This design was run with modified .lib files in place of the original ASAP7 PDK's. Gate delays, capacitances and power were changed (see the excerpt below), so these are not the results of the original ASAP7. The PDK's .lef, .gds and wire RC files are unchanged.

## src/rtl/hazard_ctrl.sv

```systemverilog
// Interlock and flush generator for the 5-stage pipeline.
// Define HAZARD_STATS_EN to add saturating per-state cycle counters.
module hazard_ctrl #(
    parameter int MD_LATENCY = 32,
    parameter int CNT_W      = 32
) (
    input  logic             clk,
    input  logic             reset,
    input  logic [4:0]       id_rs,
    input  logic [4:0]       id_rt,
    input  logic             id_use_rs,
    input  logic             id_use_rt,
    input  logic             id_use_hilo,
    input  logic [4:0]       ex_dst,
    input  logic             ex_memread,
    input  logic             md_start,
    input  logic             branch_taken,
    input  logic             icache_miss,
    input  logic             dcache_miss,
    output logic             pc_stall,
    output logic             if_id_stall,
    output logic             if_id_flush,
    output logic             id_ex_stall,
    output logic             id_ex_flush,
    output logic             ex_mem_stall,
    output logic             mem_wb_flush,
    output logic             md_busy
`ifdef HAZARD_STATS_EN
    ,
    output logic [CNT_W-1:0] stat_freeze,
    output logic [CNT_W-1:0] stat_flush,
    output logic [CNT_W-1:0] stat_interlock,
    output logic [CNT_W-1:0] stat_fetch
`endif
);

    localparam logic [5:0] MD_LOAD = 6'(MD_LATENCY);

    logic [5:0] r_md_cnt;
    logic       r_flush_pend;
    logic       w_load_use;
    logic       w_md_hz;
    logic       w_freeze;
    logic       w_flush;
    logic       w_ilock;
    logic       w_fetch;

    assign w_load_use = ex_memread & (ex_dst != 5'd0) &
                        ((id_use_rs & (ex_dst == id_rs)) |
                         (id_use_rt & (ex_dst == id_rt)));
    assign w_md_hz = id_use_hilo & ((r_md_cnt != 6'd0) | md_start);

    // Mutually exclusive states; reset forces every control output low.
    assign w_freeze = reset & dcache_miss;
    assign w_flush  = reset & ~dcache_miss & (branch_taken | r_flush_pend);
    assign w_ilock  = reset & ~dcache_miss & ~w_flush & (w_load_use | w_md_hz);
    assign w_fetch  = reset & ~dcache_miss & ~w_flush &
                      ~(w_load_use | w_md_hz) & icache_miss;

    assign pc_stall     = w_freeze | w_ilock | w_fetch;
    assign if_id_stall  = w_freeze | w_ilock;
    assign if_id_flush  = w_flush | w_fetch;
    assign id_ex_stall  = w_freeze;
    assign id_ex_flush  = w_flush | w_ilock;
    assign ex_mem_stall = w_freeze;
    assign mem_wb_flush = w_freeze;
    assign md_busy      = (r_md_cnt != 6'd0);

    always_ff @(posedge clk or negedge reset) begin
        if (!reset) begin
            r_md_cnt     <= 6'd0;
            r_flush_pend <= 1'b0;
        end else begin
            if (!dcache_miss) begin
                if (md_start)
                    r_md_cnt <= MD_LOAD;
                else if (r_md_cnt != 6'd0)
                    r_md_cnt <= r_md_cnt - 6'd1;
            end
            // A branch resolved under a freeze is replayed once MEM is ready.
            r_flush_pend <= dcache_miss ? (r_flush_pend | branch_taken) : 1'b0;
        end
    end

`ifdef HAZARD_STATS_EN
    logic [CNT_W-1:0] r_stat_freeze;
    logic [CNT_W-1:0] r_stat_flush;
    logic [CNT_W-1:0] r_stat_interlock;
    logic [CNT_W-1:0] r_stat_fetch;

    always_ff @(posedge clk or negedge reset) begin
        if (!reset) begin
            r_stat_freeze    <= '0;
            r_stat_flush     <= '0;
            r_stat_interlock <= '0;
            r_stat_fetch     <= '0;
        end else begin
            if (w_freeze && (r_stat_freeze != '1))
                r_stat_freeze <= r_stat_freeze + 1'b1;
            if (w_flush && (r_stat_flush != '1))
                r_stat_flush <= r_stat_flush + 1'b1;
            if (w_ilock && (r_stat_interlock != '1))
                r_stat_interlock <= r_stat_interlock + 1'b1;
            if (w_fetch && (r_stat_fetch != '1))
                r_stat_fetch <= r_stat_fetch + 1'b1;
        end
    end

    assign stat_freeze    = r_stat_freeze;
    assign stat_flush     = r_stat_flush;
    assign stat_interlock = r_stat_interlock;
    assign stat_fetch     = r_stat_fetch;
`endif

endmodule

```

## config.mk

```make
export PLATFORM = asap7
export DESIGN_NAME = hazard_ctrl
export DESIGN_NICKNAME = d
export VERILOG_FILES = /design/src/rtl/hazard_ctrl.sv
export SDC_FILE = /design/constraint.sdc
export NUM_CORES = 1
export LEC_CHECK = 0
export BC_NLDM_LIB_FILES = /design/modified/asap7sc7p5t_AO_RVT_FF_nldm_211120.lib /design/modified/asap7sc7p5t_INVBUF_RVT_FF_nldm_220122.lib /design/modified/asap7sc7p5t_OA_RVT_FF_nldm_211120.lib /design/modified/asap7sc7p5t_SIMPLE_RVT_FF_nldm_211120.lib /design/modified/asap7sc7p5t_SEQ_RVT_FF_nldm_220123.lib
export BUFFER_PORTS_ARGS = -buffer_cell BUFx2_ASAP7_75t_R
export CORE_MARGIN = 2
export CORE_UTILIZATION = 45
export CORNER = BC
export DETAILED_ROUTE_END_ITERATION = 16
export PLACE_DENSITY = 0.78
export SYNTH_ARGS = -nofsm -noshare
export SYNTH_HDL_FRONTEND = slang
export SYNTH_SLANG_ARGS = --single-unit
```

## constraint.sdc

```tcl
# times in ps, capacitances in fF
create_clock -name clk -period 230 [get_ports clk]
set_input_delay 11.5 -clock clk [delete_from_list [all_inputs] [get_ports clk]]
set_output_delay 11.5 -clock clk [all_outputs]
set_load 1 [all_outputs]
```

## asap7_excerpts/config.mk

```make
# From asap7/config.mk (excerpt)
# The design's config.mk overrides what is set with ?=.
export DONT_USE_CELLS          = *x1p*_ASAP7* *xp*_ASAP7*
export DONT_USE_CELLS          += SDF* ICG*
export PLACE_DENSITY ?= 0.60
export MIN_ROUTING_LAYER       ?= M2
export MIN_CLK_ROUTING_LAYER   ?= M4
export MAX_ROUTING_LAYER       ?= M7
```

## asap7_excerpts/tech.lef

```lef
# From asap7/lef/asap7_tech_1x_201209.lef (excerpt)
LAYER M1
  TYPE ROUTING ;
  DIRECTION VERTICAL ;
  PITCH 0.036 ;
  WIDTH 0.018 ;
END M1
LAYER M2
  TYPE ROUTING ;
  DIRECTION HORIZONTAL ;
  WIDTH 0.018 ;
  PITCH 0.045 0.036 ;
END M2
LAYER M3
  TYPE ROUTING ;
  DIRECTION VERTICAL ;
  PITCH 0.036 ;
  WIDTH 0.018 ;
END M3
LAYER M4
  TYPE ROUTING ;
  DIRECTION HORIZONTAL ;
  PITCH 0.048 ;
  WIDTH 0.024 ;
END M4
LAYER M5
  TYPE ROUTING ;
  DIRECTION VERTICAL ;
  PITCH 0.048 ;
  WIDTH 0.024 ;
END M5
LAYER M6
  TYPE ROUTING ;
  DIRECTION HORIZONTAL ;
  PITCH 0.064 ;
  WIDTH 0.032 ;
END M6
LAYER M7
  TYPE ROUTING ;
  DIRECTION VERTICAL ;
  PITCH 0.064 ;
  WIDTH 0.032 ;
  TYPE ROUTING ;
  DIRECTION VERTICAL ;
END M7
# From asap7/lef/asap7sc7p5t_28_R_1x_220121a.lef (excerpt)
SITE asap7sc7p5t
  CLASS CORE ;
  SIZE 0.054 BY 0.270 ;
END asap7sc7p5t
```

## asap7_excerpts/setRC.tcl

```tcl
# From asap7/setRC.tcl (excerpt)
# kohm/um and fF/um, for estimates until the routed wires are extracted.
set_layer_rc -layer M2 -resistance 4.62311E-02 -capacitance 1.84542E-01
set_layer_rc -layer M3 -resistance 3.63251E-02 -capacitance 1.53955E-01
set_layer_rc -layer M4 -resistance 2.03083E-02 -capacitance 1.89434E-01
set_layer_rc -layer M5 -resistance 1.93005E-02 -capacitance 1.71593E-01
set_layer_rc -layer M6 -resistance 1.18619E-02 -capacitance 1.76146E-01
set_layer_rc -layer M7 -resistance 1.25311E-02 -capacitance 1.47030E-01
set_wire_rc -signal -resistance 3.23151E-02 -capacitance 1.73323E-01
set_wire_rc -clock -resistance 5.13971E-02 -capacitance 1.44549E-01
```

## asap7_excerpts/modified/cells.lib

```liberty
/* modified .lib: these are not the original PDK's values */
/* An excerpt, not the whole library; the values are the modified ones that the flow read. Cells:
   for some kinds of gate, the type with the most total area after synthesis of the first run. Some
   cells of the worst setup path after layout of the first run are included. Delay tables are given
   for some arcs of that path, cut to the rows and columns near its slews and loads. Where several
   tables fit an arc's edges, the slowest sets its delay; tables that set no delay on this path are
   left out. Further tables are examples, with their first few index points only. All files have the
   units and conditions of the first. Other cells, attributes and tables are omitted. */
/* /design/modified/asap7sc7p5t_AO_RVT_FF_nldm_211120.lib (modified) */
library (asap7sc7p5t_AO_RVT_FF_nldm_211120) {
  delay_model : table_lookup;
  capacitive_load_unit (1,ff);
  leakage_power_unit : "1pW";
  time_unit : "1ps";
  voltage_unit : "1V";
  input_threshold_pct_fall : 50;
  input_threshold_pct_rise : 50;
  nom_voltage : 0.77;
  output_threshold_pct_fall : 50;
  output_threshold_pct_rise : 50;
  slew_lower_threshold_pct_fall : 10;
  slew_lower_threshold_pct_rise : 10;
  slew_upper_threshold_pct_fall : 90;
  slew_upper_threshold_pct_rise : 90;
  lu_table_template (delay_template_7x7_x1) {
    variable_1 : input_net_transition;
    variable_2 : total_output_net_capacitance;
  }
  cell (AO21x1_ASAP7_75t_R) {
    area : 0.08748;
    leakage_power () {
      value : 47.5688;
    }
    pin (Y) {
      direction : output;
      function : "(A1 * A2) + (B)";
      max_capacitance : 46.08;
      timing () {
        related_pin : "B";
        timing_sense : positive_unate;
        timing_type : combinational;
        when : "(!A1 * A2)";
        cell_fall (delay_template_7x7_x1) {
          index_1 ("5, 10");
          index_2 ("1.44, 2.88");
          values ( \
            "11.5032, 14.0441", \
            "12.2512, 14.7846" \
          );
        }
      }
    }
    pin (A1) {
      direction : input;
      capacitance : 0.886611;
      rise_capacitance : 0.886611;
      fall_capacitance : 0.874584;
    }
    pin (A2) {
      direction : input;
      capacitance : 0.906867;
      rise_capacitance : 0.906867;
      fall_capacitance : 0.906621;
    }
    pin (B) {
      direction : input;
      capacitance : 0.907282;
      rise_capacitance : 0.89635;
      fall_capacitance : 0.907282;
    }
  }
}
/* /design/modified/asap7sc7p5t_INVBUF_RVT_FF_nldm_220122.lib (modified) */
library (asap7sc7p5t_INVBUF_RVT_FF_nldm_211120) {
  lu_table_template (delay_template_7x7_x1) {
    variable_1 : input_net_transition;
    variable_2 : total_output_net_capacitance;
  }
  cell (BUFx2_ASAP7_75t_R) {
    area : 0.0729;
    leakage_power () {
      value : 57.4059;
    }
    pin (Y) {
      direction : output;
      function : "A";
      max_capacitance : 92.16;
      timing () {
        related_pin : "A";
        timing_sense : positive_unate;
        timing_type : combinational;
        cell_fall (delay_template_7x7_x1) {
          index_1 ("5, 10");
          index_2 ("1.44, 2.88");
          values ( \
            "7.63521, 8.89513", \
            "8.56881, 9.82971" \
          );
        }
      }
    }
    pin (A) {
      direction : input;
      capacitance : 0.773236;
      rise_capacitance : 0.773236;
      fall_capacitance : 0.772786;
    }
  }
  cell (INVx1_ASAP7_75t_R) {
    area : 0.04374;
    leakage_power () {
      value : 13.3726;
    }
    pin (Y) {
      direction : output;
      function : "!A";
      max_capacitance : 46.08;
      timing () {
        related_pin : "A";
        timing_sense : negative_unate;
        timing_type : combinational;
        cell_rise (delay_template_7x7_x1) {
          index_1 ("5, 10");
          index_2 ("0.72, 1.44");
          values ( \
            "3.7066, 5.11599", \
            "4.76141, 6.31614" \
          );
        }
      }
    }
    pin (A) {
      direction : input;
      capacitance : 0.724739;
      rise_capacitance : 0.724699;
      fall_capacitance : 0.724739;
    }
  }
}
/* /design/modified/asap7sc7p5t_OA_RVT_FF_nldm_211120.lib (modified) */
library (asap7sc7p5t_OA_RVT_FF_nldm_211120) {
  lu_table_template (delay_template_7x7_x1) {
    variable_1 : input_net_transition;
    variable_2 : total_output_net_capacitance;
  }
  power_lut_template (power_template_7x7_x1) {
    variable_1 : input_transition_time;
    variable_2 : total_output_net_capacitance;
  }
  cell (OA21x2_ASAP7_75t_R) {
    area : 0.10206;
    leakage_power () {
      value : 60.3804;
    }
    pin (Y) {
      direction : output;
      function : "(A1 * B) + (A2 * B)";
      max_capacitance : 92.16;
      timing () {
        related_pin : "A2";
        timing_sense : positive_unate;
        timing_type : combinational;
        cell_fall (delay_template_7x7_x1) {
          index_1 ("5, 10, 20, 40");
          index_2 ("1.44, 2.88");
          values ( \
            "11.9925, 13.7568", \
            "12.9844, 14.7125", \
            "15.1143, 16.8509", \
            "18.4446, 20.2535" \
          );
        }
      }
      internal_power () {
        related_pin : "B";
        when : "(!A1 * A2)";
        rise_power (power_template_7x7_x1) {
          index_1 ("5, 10, 20");
          index_2 ("1.44, 2.88, 5.76");
          values ( \
            "0.170247, 0.178126, 0.186905", \
            "0.165621, 0.172977, 0.182223", \
            "0.161892, 0.167155, 0.170398" \
          );
        }
      }
    }
    pin (A1) {
      direction : input;
      capacitance : 0.587439;
      rise_capacitance : 0.579614;
      fall_capacitance : 0.587439;
    }
    pin (A2) {
      direction : input;
      capacitance : 0.616065;
      rise_capacitance : 0.616065;
      fall_capacitance : 0.616;
    }
    pin (B) {
      direction : input;
      capacitance : 0.604505;
      rise_capacitance : 0.604505;
      fall_capacitance : 0.597789;
    }
  }
}
/* /design/modified/asap7sc7p5t_SIMPLE_RVT_FF_nldm_211120.lib (modified) */
library (asap7sc7p5t_SIMPLE_RVT_FF_nldm_250407) {
  lu_table_template (delay_template_7x7) {
    variable_1 : input_net_transition;
    variable_2 : total_output_net_capacitance;
  }
  power_lut_template (power_template_7x7) {
    variable_1 : input_transition_time;
    variable_2 : total_output_net_capacitance;
  }
  cell (AND2x2_ASAP7_75t_R) {
    area : 0.08748;
    cell_leakage_power : 47.5225;
    leakage_power () {
      value : 47.5225;
    }
    pin (Y) {
      direction : output;
      function : "(A * B)";
      max_capacitance : 92.16;
    }
    pin (A) {
      direction : input;
      capacitance : 0.571182;
      rise_capacitance : 0.571182;
      fall_capacitance : 0.559778;
    }
    pin (B) {
      direction : input;
      capacitance : 0.582781;
      rise_capacitance : 0.5819;
      fall_capacitance : 0.582781;
    }
  }
  cell (AND4x2_ASAP7_75t_R) {
    area : 0.11664;
    pin (Y) {
      direction : output;
      function : "(A * B * C * D)";
      max_capacitance : 92.16;
      timing () {
        related_pin : "C";
        timing_sense : positive_unate;
        timing_type : combinational;
        cell_rise (delay_template_7x7) {
          index_1 ("20, 40");
          index_2 ("2.88, 5.76");
          values ( \
            "20.4628, 23.9213", \
            "22.1772, 25.6709" \
          );
        }
      }
    }
    pin (A) {
      direction : input;
      capacitance : 0.663416;
      rise_capacitance : 0.662326;
      fall_capacitance : 0.663416;
    }
    pin (B) {
      direction : input;
      capacitance : 0.619778;
      rise_capacitance : 0.619778;
      fall_capacitance : 0.608743;
    }
    pin (C) {
      direction : input;
      capacitance : 0.617481;
      rise_capacitance : 0.617481;
      fall_capacitance : 0.606088;
    }
    pin (D) {
      direction : input;
      capacitance : 0.635389;
      rise_capacitance : 0.635389;
      fall_capacitance : 0.62304;
    }
  }
  cell (NAND2x1_ASAP7_75t_R) {
    area : 0.08748;
    cell_leakage_power : 51.116;
    leakage_power () {
      value : 51.116;
    }
    pin (Y) {
      direction : output;
      function : "(!A) + (!B)";
      max_capacitance : 46.08;
    }
    pin (A) {
      direction : input;
      capacitance : 1.17609;
      rise_capacitance : 1.17609;
      fall_capacitance : 1.13939;
    }
    pin (B) {
      direction : input;
      capacitance : 1.1778;
      rise_capacitance : 1.17604;
      fall_capacitance : 1.1778;
    }
  }
  cell (NAND3x2_ASAP7_75t_R) {
    area : 0.2916;
    pin (Y) {
      direction : output;
      function : "(!A) + (!B) + (!C)";
      max_capacitance : 92.16;
      timing () {
        related_pin : "C";
        timing_sense : negative_unate;
        timing_type : combinational;
        cell_fall (delay_template_7x7) {
          index_1 ("10, 20");
          index_2 ("2.88, 5.76");
          values ( \
            "8.24148, 10.8255", \
            "9.21078, 11.9877" \
          );
        }
      }
    }
    pin (A) {
      direction : input;
      capacitance : 3.1513;
      rise_capacitance : 3.14025;
      fall_capacitance : 3.1513;
    }
    pin (B) {
      direction : input;
      capacitance : 3.07482;
      rise_capacitance : 3.07482;
      fall_capacitance : 2.97698;
    }
    pin (C) {
      direction : input;
      capacitance : 2.85286;
      rise_capacitance : 2.85286;
      fall_capacitance : 2.74683;
    }
  }
  cell (NOR2x1_ASAP7_75t_R) {
    area : 0.08748;
    cell_leakage_power : 18.8079;
    leakage_power () {
      value : 18.8079;
    }
    pin (Y) {
      direction : output;
      function : "(!A * !B)";
      max_capacitance : 46.08;
      timing () {
        related_pin : "A";
        timing_sense : negative_unate;
        timing_type : combinational;
        cell_rise (delay_template_7x7) {
          index_1 ("5, 10");
          index_2 ("0.72, 1.44, 2.88");
          values ( \
            "4.53052, 5.7919, 8.25898", \
            "5.3443, 6.64594, 9.12536" \
          );
        }
      }
    }
    pin (A) {
      direction : input;
      capacitance : 1.547;
      rise_capacitance : 1.4949;
      fall_capacitance : 1.547;
    }
    pin (B) {
      direction : input;
      capacitance : 1.56795;
      rise_capacitance : 1.56795;
      fall_capacitance : 1.56517;
    }
  }
  cell (OR4x1_ASAP7_75t_R) {
    area : 0.10206;
    cell_leakage_power : 30.0476;
    leakage_power () {
      value : 30.0476;
    }
    pin (Y) {
      direction : output;
      function : "(A) + (B) + (C) + (D)";
      max_capacitance : 46.08;
      timing () {
        related_pin : "A";
        timing_sense : positive_unate;
        timing_type : combinational;
        cell_rise (delay_template_7x7) {
          index_1 ("5, 10");
          index_2 ("0.72, 1.44, 2.88");
          values ( \
            "10.6732, 12.877, 17.0099", \
            "12.1983, 14.4047, 18.5497" \
          );
        }
      }
    }
    pin (A) {
      direction : input;
      capacitance : 0.814593;
      rise_capacitance : 0.814593;
      fall_capacitance : 0.812671;
    }
    pin (B) {
      direction : input;
      capacitance : 0.76092;
      rise_capacitance : 0.746659;
      fall_capacitance : 0.76092;
    }
    pin (C) {
      direction : input;
      capacitance : 0.759294;
      rise_capacitance : 0.743586;
      fall_capacitance : 0.759294;
    }
    pin (D) {
      direction : input;
      capacitance : 0.781749;
      rise_capacitance : 0.764671;
      fall_capacitance : 0.781749;
    }
  }
  cell (TIEHIx1_ASAP7_75t_R) {
    area : 0.04374;
    cell_leakage_power : 0.605392;
    leakage_power () {
      value : 0.605392;
    }
    pin (H) {
      direction : output;
      function : "1";
    }
  }
  cell (XNOR2x2_ASAP7_75t_R) {
    area : 0.16038;
    cell_leakage_power : 58.6587;
    leakage_power () {
      value : 58.6587;
    }
    pin (Y) {
      direction : output;
      function : "(A * B) + (!A * !B)";
      max_capacitance : 92.16;
      timing () {
        related_pin : "A";
        timing_sense : non_unate;
        timing_type : combinational;
        cell_rise (delay_template_7x7) {
          index_1 ("5, 10, 20");
          index_2 ("1.44, 2.88");
          values ( \
            "22.3941, 24.8429", \
            "23.642, 26.0966", \
            "25.8259, 28.2774" \
          );
        }
      }
      internal_power () {
        related_pin : "B";
        rise_power (power_template_7x7) {
          index_1 ("5, 10");
          index_2 ("1.44, 2.88, 5.76");
          values ( \
            "0.755943, 0.767873, 0.777998", \
            "0.748722, 0.759938, 0.770682" \
          );
        }
      }
    }
    pin (A) {
      direction : input;
      capacitance : 1.32033;
      rise_capacitance : 1.31251;
      fall_capacitance : 1.32033;
    }
    pin (B) {
      direction : input;
      capacitance : 1.23749;
      rise_capacitance : 1.23749;
      fall_capacitance : 1.12022;
    }
  }
}
/* /design/modified/asap7sc7p5t_SEQ_RVT_FF_nldm_220123.lib (modified) */
library (asap7sc7p5t_SEQ_RVT_FF_nldm_220123) {
  lu_table_template (delay_template_7x7) {
    variable_1 : input_net_transition;
    variable_2 : total_output_net_capacitance;
  }
  power_lut_template (passive_power_template_7x1) {
    variable_1 : input_transition_time;
  }
  cell (DFFASRHQNx1_ASAP7_75t_R) {
    area : 0.37908;
    leakage_power () {
      value : 70.5483;
    }
    pin (QN) {
      direction : output;
      function : "IQN";
      max_capacitance : 46.08;
      timing () {
        related_pin : "CLK";
        timing_sense : non_unate;
        timing_type : rising_edge;
        cell_rise (delay_template_7x7) {
          index_1 ("5, 10, 20");
          index_2 ("5.76, 11.52");
          values ( \
            "42.5474, 55.0593", \
            "43.7071, 56.2471", \
            "45.7673, 58.3026" \
          );
        }
      }
    }
    pin (CLK) {
      direction : input;
      capacitance : 0.679255;
      rise_capacitance : 0.679255;
      fall_capacitance : 0.678993;
      internal_power () {
        when : "(!D * !RESETN * !SETN * !QN)";
        rise_power (passive_power_template_7x1) {
          index_1 ("5, 10, 20");
          values ( \
            "0.2676, 0.263728, 0.259978" \
          );
        }
      }
    }
    pin (D) {
      direction : input;
      capacitance : 0.841629;
      rise_capacitance : 0.841629;
      fall_capacitance : 0.83769;
    }
    pin (RESETN) {
      direction : input;
      capacitance : 1.08393;
      rise_capacitance : 1.08393;
      fall_capacitance : 1.08041;
    }
    pin (SETN) {
      direction : input;
      capacitance : 1.57202;
      rise_capacitance : 1.56885;
      fall_capacitance : 1.57202;
    }
    ff (IQN,IQNN) {
      clear : "!SETN";
      clocked_on : "CLK";
      next_state : "!D";
      preset : "!RESETN";
    }
  }
}
```

The following results are with the modified .lib, not the original.
* Word level (Yosys, flattened, before mapping) *
Index checks and enable logic that the tools add are counted.

storage, ports and cells
  memories = 0
  ROM bits = 0
  memory bits (writable) = 0
  output and inout port bits = 8
  flip-flop bits (word level) = 7
  bits in latches = 0
  logic and storage cells = 35
  bits of input ports = 25

operators by class
  shifts and indexed selects = 0
  multipliers = 0
  $add $sub $neg = 1
  reduce and logical (&&, ||, !) cells = 4
  bitwise logic cells = 23
  equal/unequal tests = 2
  divide/modulo/power cells = 0
  order comparisons = 0
  multiplexer cells = 3

operator list
  cell                                                                number
  1-bit AND                                                           12
  6-bit two-way mux                                                   2
  5-bit equality test                                                 2
  1-bit bitwise OR                                                    8
  6-bit nonzero test                                                  1
  6-bit by 1-bit subtractor with 6-bit output, second input constant  1
  5-bit nonzero test                                                  1
  1-bit inverter                                                      3
  2-bit AND reduction                                                 1
  2-bit nonzero test                                                  1
  1-bit two-way mux                                                   1

* Longest topological paths before layout *
Gate-level depths: netlist of the first run.

  depth after elaboration = 9
  depth in mapped cells = 5
  mapped depth without buffers = 5

* Worst setup path before layout of the first run *
OpenSTA, ideal clock, no wires.

  path type = reg2out
  start = register r_md_cnt[0]
  end = output port id_ex_flush
  setup slack = 103.0 ps
  path buffers = 0
  arrival = 115.5 ps
  stages on the path, launching flop included = 6
  data required time = 218.5 ps
  path through = DFFASRHQNx1 > AND4x2 > NAND3x2 > OA21x2 > AO21x1 > OA21x2

on the way
  longest elaborated chain between the ends = 6

ends and longest elaborated chain
  item                    line  text
  start, declared         39    logic [5:0] r_md_cnt;
  start signal, assigned  78    r_md_cnt <= r_md_cnt - 6'd1;
  6-bit nonzero test      n/a
  via md_busy             27    output logic md_busy
  1-bit bitwise OR        51    assign w_md_hz = id_use_hilo & ((r_md_cnt != 6'd0) | md_start);
  1-bit AND               51
  1-bit bitwise OR        56    assign w_ilock = reset & ~dcache_miss & ~w_flush & (w_load_use | w_md_hz);
  1-bit AND               56
  1-bit bitwise OR        64    assign id_ex_flush = w_flush | w_ilock;
  end, declared           24    output logic id_ex_flush,

The timed path passes the listed nets, and every way through them passes these cells.

* Final worst setup path of the first run *
  start = register r_md_cnt[0]
  end = output port if_id_stall

on the way
  longest elaborated chain between the ends = 6

ends and longest elaborated chain
  item                line  text
  6-bit nonzero test  51
  1-bit bitwise OR    51
  1-bit AND           51
  1-bit bitwise OR    56
  1-bit AND           56
  1-bit bitwise OR    61    assign if_id_stall = w_freeze | w_ilock;
  end, declared       21    output logic if_id_stall,

No other way between the ends.

* The excerpt's cells in the synthesized netlist of the first run *
cells by type
  cell                          number  total area (um^2)
  DFFASRHQNx1                   7       2.654
  XNOR2x2                       10      1.604
  OA21x2                        11      1.123
  AND2x2                        5       0.437
  AO21x1                        5       0.437
  INVx1                         8       0.350
  NAND2x1                       4       0.350
  BUFx2                         4       0.292
  NAND3x2                       1       0.292
  OR4x1                         2       0.204
  AND4x2                        1       0.117
  NOR2x1                        1       0.087
  TIEHIx1                       1       0.044
  types not in the excerpt (9)  12      1.385
  all cells                     72      9.375

* Cell delays on the worst setup path of the routed design of the first run *
Loads are pin plus wire capacitance. Wire resistance can move a delay away from a plain table lookup.

launch
  path type = reg2out
  clock arrival at the launching flip-flop = 16.6 ps

arcs
  cell         pins     edges       input wire delay (ps)  slew at the input (ps)  load (fF)  cell delay (ps)
  DFFASRHQNx1  CLK->QN  rise->rise  0.0                    8.2                     5.82       43.3
  AND4x2       C->Y     rise->rise  0.3                    34.1                    5.70       24.9
  NAND3x2      C->Y     rise->fall  0.5                    16.7                    4.80       10.6
  OA21x2       A2->Y    fall->fall  0.2                    19.1                    2.50       16.1
  AO21x1       B->Y     fall->fall  0.2                    7.9                     2.03       12.9
  OA21x2       A2->Y    fall->fall  0.2                    9.2                     0.79       12.0
  BUFx2        A->Y     fall->fall  0.0                    4.6                     1.22       7.3

end of the path
  arrival = 145.2 ps
  data required time = 218.5 ps
  setup slack = 73.3 ps

The following results are with the modified .lib, not the original.
==> results of run 1 <==
[repair_timing]
item | CTS | global route
setup endpoints to repair | 0 | 0
hold buffers | 2 | 0
endpoints found under the hold margin | 7 | 0
[synthesized netlist by cell type]
cell type / count
AND2x2: 5
AND3x1: 2
AND4x1: 2
AND4x2: 1
AO21x1: 5
AO22x1: 1
AO32x1: 1
AOI211x1: 1
AOI21x1: 1
BUFx2: 4
DFFASRHQNx1: 7
INVx1: 8
NAND2x1: 4
NAND3x2: 1
NOR2x1: 1
OA21x2: 11
OAI21x1: 2
OAI22x1: 1
OR2x2: 1
OR4x1: 2
TIEHIx1: 1
XNOR2x2: 10
[through the flow]
| step | instances | instance area [sq um] | setup slack [ps] |
|---|---|---|---|
| 6_report | 144 | 13.0 | 73.3 |
| 5_1_grt | 144 | 13.0 | 69.1 |
| 4_1_cts | 144 | 13.0 | 73.3 |
| 3_5_place_dp | 138 | 12.6 | 92.0 |
| 3_3_place_gp | 138 | 12.6 | 93.5 |
| 2_1_floorplan | 78 | 9.64 | 103 |
[worst min-delay path: stages]
cell and delay [ps]:
BUFx2 6, BUFx2 8, BUFx2 12
[state kept, by name, summed over array words and instances (netlist names)]
signal	flops
r_flush_pend	1
r_md_cnt	6
[report_power, final]
group	switching, mW	leakage (nW)	internal, mW
Sequential	0.0273	0.290	0.0537
Combinational	0.0618	3.28	0.0487
Clock	0.0239	0.106	0.0125
Total	0.113	3.67	0.115
[how the worst max path moves through the flow]
stage               slack [ps]  depth (start not counted)                    start          end
floorplan                  103                          5  r_md_cnt[0]$_DFFE_PN0P_  id_ex_flush
global placement            93                          6  r_md_cnt[0]$_DFFE_PN0P_  if_id_stall
detailed placement          92                          6  r_md_cnt[0]$_DFFE_PN0P_  if_id_stall
CTS                         73                          6  r_md_cnt[0]$_DFFE_PN0P_  if_id_stall
global route                69                          6  r_md_cnt[0]$_DFFE_PN0P_  if_id_stall
finish                      73                          6  r_md_cnt[0]$_DFFE_PN0P_  if_id_stall
[routing by layer]
metal	wire length (um)	GRT usage	vias up
M1	-	-	315
M2	69	0.0606	365
M3	94	0.0659	51
M4	19	0.0200	22
M5	25	0.0295	0
M6	0	0	0
M7	0	0	-
[layout make-up]
class	instances	area, sq um
Fill cell	118	6.31
Clock inverter	1	0.0729
Tie cell	7	0.306
Clock buffer	3	0.219
Sequential cell	7	2.65
Tap cell	32	0.933
Inverter	8	0.350
Timing Repair Buffer	34	2.48
Multi-Input combinational cell	52	6.04
[logic make-up after synthesis]
kind of cell / after synthesis / share of synthesized area
buffers and inverters: 12 / 0.0684
xor gates and xnor gates: 10 / 0.171
AOI/OAI and AO/OA: 23 / 0.264
other: 1 / 0.00467
DFF: 7 / 0.283
and+or+nand+nor: 19 / 0.208
==> results.ini, run 1 <==
[critical_path]
cp.required_ps = 219
arrival_ps = 145
critPathBufInv = 1
reg2reg_slack_ps = 105
path_cells = AND4x2 -> NAND3x2 -> OA21x2 -> AO21x1 -> OA21x2 -> BUFx2
cpMaxStageDelayCell = DFFASRHQNx1
crit_fanout = 7
r2r-start = r_md_cnt[0]$_DFFE_PN0P_
cp-end-kind = output pin
start_kind = register
r2r_cells = 5
r2r-end = r_md_cnt[3]$_DFFE_PN0P_
cp_top_family = flip-flops
slowest_delay_ps = 43
cpMostUsedCell = OA21x2
crit_type = reg -> out

[floorplan]
die_y_um = 8.56
core-area_sq_um = 19.4
die_area_sq_um = 73.3
ioPinCount = 33
start_util = 0.484
die_x_um = 8.56
rows = 16

[sta]
min_period_ps = 157
fin_skew_ps = 0.981
maxSlewViolCount = 0
setup_violations = 0
setup_tns_ps = 0
hold_viol = 0
relSlewSlack = 0.893
post-route-period-util = 0.681
max_freq_mhz = 6380
grt_setup_unrepaired = false
whs_ps = 5.00
worst_slew_pin_slew_ps = 34.1

[clocking]
cts_root_buffer = BUFx2
cts_buffers = 3
cts_max_level = 1
ctsLongestPathBuffers = 2
cts_sinks = 7
clk_pin_slew_ps = 8
cts_tree = built
clk_latency_ps = 17
ctsResizeCount = 0
cts_setup_buffers = 0

[outcome]
status = finished clean

[logic_synthesis]
synth-seq-area-share = 0.283
synth.distinct_cells = 22
synthTopCellsByArea = DFFASRHQNx1 (28%), XNOR2x2 (17%), OA21x2 (12%)
synthCells = 72
syn_area_sq_um = 9.38
synth_warnings = 1
synth_seq_cells = 7
yosysTopAreaCell = DFFASRHQNx1
syn_area_per_cell_sq_um = 0.130
synth_top_area_share = 0.283

[grt]
grt_usage = 0.0356
grt_overflow_total = 0
grt_pass1_vias = 761
grt_max_degree = 11
grt_pass1_wl_um = 344

[routing]
wl_um = 209
dr.pass1.iters = 2
drc = 0
via_count = 753
final_antenna_net_count = 0
drt-initial-drc-count = 20
wl_per_cell_um = 1.45
via_per_inst = 5.23

[worst_hold_path]
holdCritPathClass = in -> async

[power_and_ir_drop]
peakVddDrop_mv = 6.86
power_leakage_nw = 3.67
powerDensity_nw_per_um2 = 17500
finalPower_uw = 228

[placed_design]
place_congestion = 0.497
hpwl_um = 194
io_buffer_count = 32

[final_layout]
fin_nets = 138
diodes = 0
finish.utilization = 0.674
final_cell_mix = BUFx2 (37), OA21x2 (11), XNOR2x2 (10)
final_common_cell = BUFx2
drive_gt1_frac = 0.598
area_growth_pct = 39.2

[job]
cap_violations = 0

Note: power is estimated with default switching activity, not from simulation.
==> run 2, diff against run 1 <==
--- a/config.mk
+++ b/config.mk
@@ -8,7 +8,7 @@
 export BC_NLDM_LIB_FILES = /design/modified/asap7sc7p5t_AO_RVT_FF_nldm_211120.lib /design/modified/asap7sc7p5t_INVBUF_RVT_FF_nldm_220122.lib /design/modified/asap7sc7p5t_OA_RVT_FF_nldm_211120.lib /design/modified/asap7sc7p5t_SIMPLE_RVT_FF_nldm_211120.lib /design/modified/asap7sc7p5t_SEQ_RVT_FF_nldm_220123.lib
 export BUFFER_PORTS_ARGS = -buffer_cell BUFx2_ASAP7_75t_R
 export CORE_MARGIN = 2
-export CORE_UTILIZATION = 45
+export CORE_UTILIZATION = 43
 export CORNER = BC
 export DETAILED_ROUTE_END_ITERATION = 16
 export PLACE_DENSITY = 0.78
==> constraint.sdc (replaced) <==
# times in ps, capacitances in fF
create_clock -name clk -period 130 [get_ports clk]
set_input_delay 6.5 -clock clk [delete_from_list [all_inputs] [get_ports clk]]
set_output_delay 6.5 -clock clk [all_outputs]
set_load 1 [all_outputs]
The following results are with the modified .lib, not the original.
==> results.ini, run 2 (same netlist as run 1, synthesis figures left out) <==
[outcome]
status = finished, violations left
violations = setup timing

[sta]
min_period_ps = 130
worst_slew_pin_slew_ps = 33.5
hold_viol = 0
post-route-period-util = 1.00
fin_skew_ps = 1.10
max_freq_mhz = 7670
relSlewSlack = 0.895
setup_violations = 3
whs_ps = 1.32
grt_setup_unrepaired = true
setup_ws_ps = -0.375
setup_tns_ps = -0.878
maxSlewViolCount = 0

[grt]
grt_usage = 0.0372
grt_pass1_wl_um = 371
grt_overflow_total = 0
grt_max_degree = 11
grt_pass1_vias = 783

[final_layout]
final_cells = 151
finish.utilization = 0.690
drive_gt1_frac = 0.613
area_growth_pct = 46.0
final_cell_mix = BUFx2 (33), OA21x2 (11), BUFx3 (11)
reg.largest.list = r_md_cnt (6), r_flush_pend (1)
diodes = 0
regMostFlops = r_md_cnt
final_common_cell = BUFx2
fin_nets = 145
fillers = 135
fin_area_sq_um = 13.7
largest_reg_flops = 6

[critical_path]
r2r_cells = 6
cp_top_family = compound AO/OA/AOI/OAI gates
cp-end-kind = output pin
reg2reg_slack_ps = 7
cpMaxStageDelayCell = DFFASRHQNx1
start_kind = register
arrival_ps = 124
slowest_delay_ps = 33
critPathBufInv = 1
cpMostUsedCell = OA21x2
path_cells = AND4x2 -> NAND3x2 -> OA21x2 -> AO21x1 -> OA21x2 -> BUFx3
cp.required_ps = 124
crit_fanout = 3
crit_type = reg -> out
r2r-end = r_md_cnt[4]$_DFFE_PN0P_
r2r-start = r_md_cnt[1]$_DFFE_PN0P_
crit_cells = 6

[floorplan]
core-area_sq_um = 19.8
ioPinCount = 33
die_y_um = 8.67
start_util = 0.473
rows = 16
die_x_um = 8.67
die_area_sq_um = 75.2

[routing]
drt-initial-drc-count = 17
highest_layer = M5
dr.pass1.iters = 2
via_count = 797
m3_length_um = 94
wl_m4_um = 22
drc = 0
final_antenna_net_count = 0
wl_m2_um = 79
via_per_inst = 5.28
wl_per_cell_um = 1.46
wl_um = 221

[power_and_ir_drop]
finalPower_uw = 441
powerDensity_nw_per_um2 = 32200
power_leakage_nw = 4.13
peakVddDrop_mv = 11.1

[job]
cap_violations = 0

[clocking]
cts_buffers = 3
cts_tree = built
clk_pin_slew_ps = 8
ctsLongestPathBuffers = 2
cts_max_level = 1
cts_sinks = 7
cts_root_buffer = BUFx2
clk_latency_ps = 16

[placed_design]
hpwl_um = 195
dp_cells = 142
place_congestion = 0.480
dp_slack_ps = 13.7
io_buffer_count = 32
dpl_cell_area_sq_um = 13.0

[worst_hold_path]
holdCritPathClass = in -> async

## run 2: worst min-delay path, cell delays in order
cell and delay [ps]:
BUFx2 6, BUFx2 8, BUFx2 12
## run 2: area by class of cell
class	instances	area (sq um)	share of cell area
Tap cell	32	0.933	0.0682
Multi-Input combinational cell	52	6.04	0.441
Inverter	8	0.350	0.0256
Timing Repair Buffer	41	3.15	0.230
Clock buffer	3	0.219	0.0160
Tie cell	7	0.306	0.0224
Clock inverter	1	0.0437	0.00319
Sequential cell	7	2.65	0.194
## run 2: how the worst max path moves through the flow
stage	start	end	slack (ps)
after floorplan	r_md_cnt[0]$_DFFE_PN0P_	id_ex_flush	8
after global placement	r_md_cnt[0]$_DFFE_PN0P_	r_md_cnt[3]$_DFFE_PN0P_	14
after detailed placement	r_md_cnt[0]$_DFFE_PN0P_	if_id_stall	14
after CTS	r_md_cnt[1]$_DFFE_PN0P_	if_id_stall	0.007
after global routing	r_md_cnt[0]$_DFFE_PN0P_	if_id_stall	-3
final	r_md_cnt[1]$_DFFE_PN0P_	if_id_stall	-0.4
## run 2: what timing repair did
action | in CTS | in global routing
setup buffers | 2 | 1
hold buffers | 2 | 0
pin swaps | 3 | 3
gates resized for setup | 3 | 1
endpoints found under the setup margin | 3 | 4
hold endpoints to repair | 7 | 0
## run 2: report_power, final
part           switching (mW)  total (mW)  internal [mW]  leakage [nW]
Sequential             0.0354       0.130         0.0950         0.290
Clock                  0.0381      0.0580         0.0199        0.0928
Combinational           0.140       0.253          0.112          3.75
## run 2: per-layer routing
metal,vias up,GRT usage
M4,23,0.0213
M7,-,0
M1,329,-
M2,394,0.0724
M3,51,0.0647
M5,0,0.0259
M6,0,0
==> run 3, diff against run 2 <==
--- a/config.mk
+++ b/config.mk
@@ -11,7 +11,7 @@
 export CORE_UTILIZATION = 43
 export CORNER = BC
 export DETAILED_ROUTE_END_ITERATION = 16
-export PLACE_DENSITY = 0.78
+export PLACE_DENSITY = 0.77
 export SYNTH_ARGS = -nofsm -noshare
 export SYNTH_HDL_FRONTEND = slang
 export SYNTH_SLANG_ARGS = --single-unit
The following results are with the modified .lib, not the original.
==> results.ini, run 3 (same netlist as run 1, synthesis figures left out) <==
[floorplan]
die_x_um = 8.67
start_util = 0.473
rows = 16
ioPinCount = 33
core-area_sq_um = 19.8
die_area_sq_um = 75.2
die_y_um = 8.67

[critical_path]
cp_top_family = compound AO/OA/AOI/OAI gates
cpMaxStageDelayCell = DFFASRHQNx1
crit_fanout = 3
path_cells = AND4x2 -> NAND3x2 -> OA21x2 -> AO21x1 -> OA21x2 -> BUFx3
arrival_ps = 126
critPathBufInv = 1
cp.required_ps = 124
cp-end-kind = output pin
start_kind = register
slowest_delay_ps = 34
cpMostUsedCell = OA21x2
crit_cells = 6
crit_type = reg -> out
r2r_cells = 7

[outcome]
violations = setup timing
status = finished, violations left

[sta]
maxSlewViolCount = 0
whs_ps = 0.0475
post-route-period-util = 1.02
min_period_ps = 133
fin_skew_ps = 0.965
grt_setup_unrepaired = true
worst_slew_pin_slew_ps = 34.0
setup_violations = 4
setup_ws_ps = -2.51
max_freq_mhz = 7550
relSlewSlack = 0.894
hold_viol = 0

[routing]
final_antenna_net_count = 0
drc = 0
wl_per_cell_um = 1.55
wl_um = 236
via_count = 821
drt-initial-drc-count = 7
dr.pass1.iters = 2
via_per_inst = 5.40

[final_layout]
multi_input_area_sq_um = 6.04
regMostFlops = r_md_cnt
fillers = 117
seqCellArea_sq_um = 2.65
largest_reg_flops = 6
final_cell_mix = BUFx2 (33), BUFx3 (12), OA21x2 (11)
finish.utilization = 0.696
fin_nets = 146
reg.largest.list = r_md_cnt (6), r_flush_pend (1)
drive_gt1_frac = 0.625
diodes = 0
final_cells = 152
final_common_cell = BUFx2
area_growth_pct = 47.3

[placed_design]
io_buffer_count = 32
hpwl_um = 202
place_congestion = 0.471
dp_cells = 141
dp_slack_ps = 8.05

[clocking]
clk_latency_ps = 17
cts_buffers = 3
clk_pin_slew_ps = 8
ctsLongestPathBuffers = 2
cts_tree = built
cts_root_buffer = BUFx2
cts_max_level = 1
cts_sinks = 7

[worst_hold_path]
holdCritPathClass = in -> async

[grt]
grt_max_degree = 11
grt_pass1_wl_um = 376
grt_pass1_vias = 824
grt_usage = 0.0383
grt_overflow_total = 0

[power_and_ir_drop]
peakVddDrop_mv = 13.0
power_leakage_nw = 4.26
finalPower_uw = 454
powerDensity_nw_per_um2 = 32900

[job]
cap_violations = 0

## run 3: power by group
group | switching (mW) | internal (mW)
clock | 0.0434 | 0.0221
sequential | 0.0361 | 0.0948
combinational | 0.144 | 0.114
total | 0.224 | 0.231
## run 3: tightest hold or removal path: cells and delay by family
| kind | cells | cell delay, ps |
|---|---|---|
| buffers and inverters | 3 | 25 |
## run 3: metrics by stage
stage | cell area, sq um | TNS, ps
CTS | 13.6 | -1.89
global route | 13.8 | -19.4
global placement | 12.9 | 0
finish | 13.8 | -8.04
floorplan | 9.64 | 0
detailed placement | 12.9 | 0
## run 3: cell type report
| class | instances | area share |
|---|---|---|
| multi-input combinational | 52 | 0.437 |
| clock buffer | 3 | 0.0158 |
| clock inverter | 1 | 0.00528 |
| tie | 7 | 0.0222 |
| inverter | 8 | 0.0253 |
| tap | 32 | 0.0676 |
| timing repair buffer | 42 | 0.234 |
| sequential | 7 | 0.192 |
## run 3: worst paths after layout
kind	startpoint	end	slack, ps
min reg2reg	r_md_cnt[1]$_DFFE_PN0P_	r_md_cnt[1]$_DFFE_PN0P_	36
min in group clk	md_start	r_md_cnt[5]$_DFFE_PN0P_	2
max in group asynchronous	reset	r_md_cnt[4]$_DFFE_PN0P_	120
max	r_md_cnt[2]$_DFFE_PN0P_	if_id_stall	-3
max reg2reg	r_md_cnt[2]$_DFFE_PN0P_	r_md_cnt[3]$_DFFE_PN0P_	8
min	reset	r_md_cnt[3]$_DFFE_PN0P_	0.05
## run 3: per-layer routing
metal	wire length (um)	vias up	track usage
M1	-	331	-
M2	75	415	0.0696
M3	108	48	0.0719
M4	20	27	0.0154
M5	30	0	0.0318
M6	0	0	0
M7	0	-	0
## run 3: what timing repair did
action                                  4_1_cts  5_1_grt
pin swaps                                     2        1
hold endpoints to repair                      7        0
resized for setup                             4        0
endpoints found under the setup margin        4        4
hold buffers                                  2        0
setup buffers                                 3        2
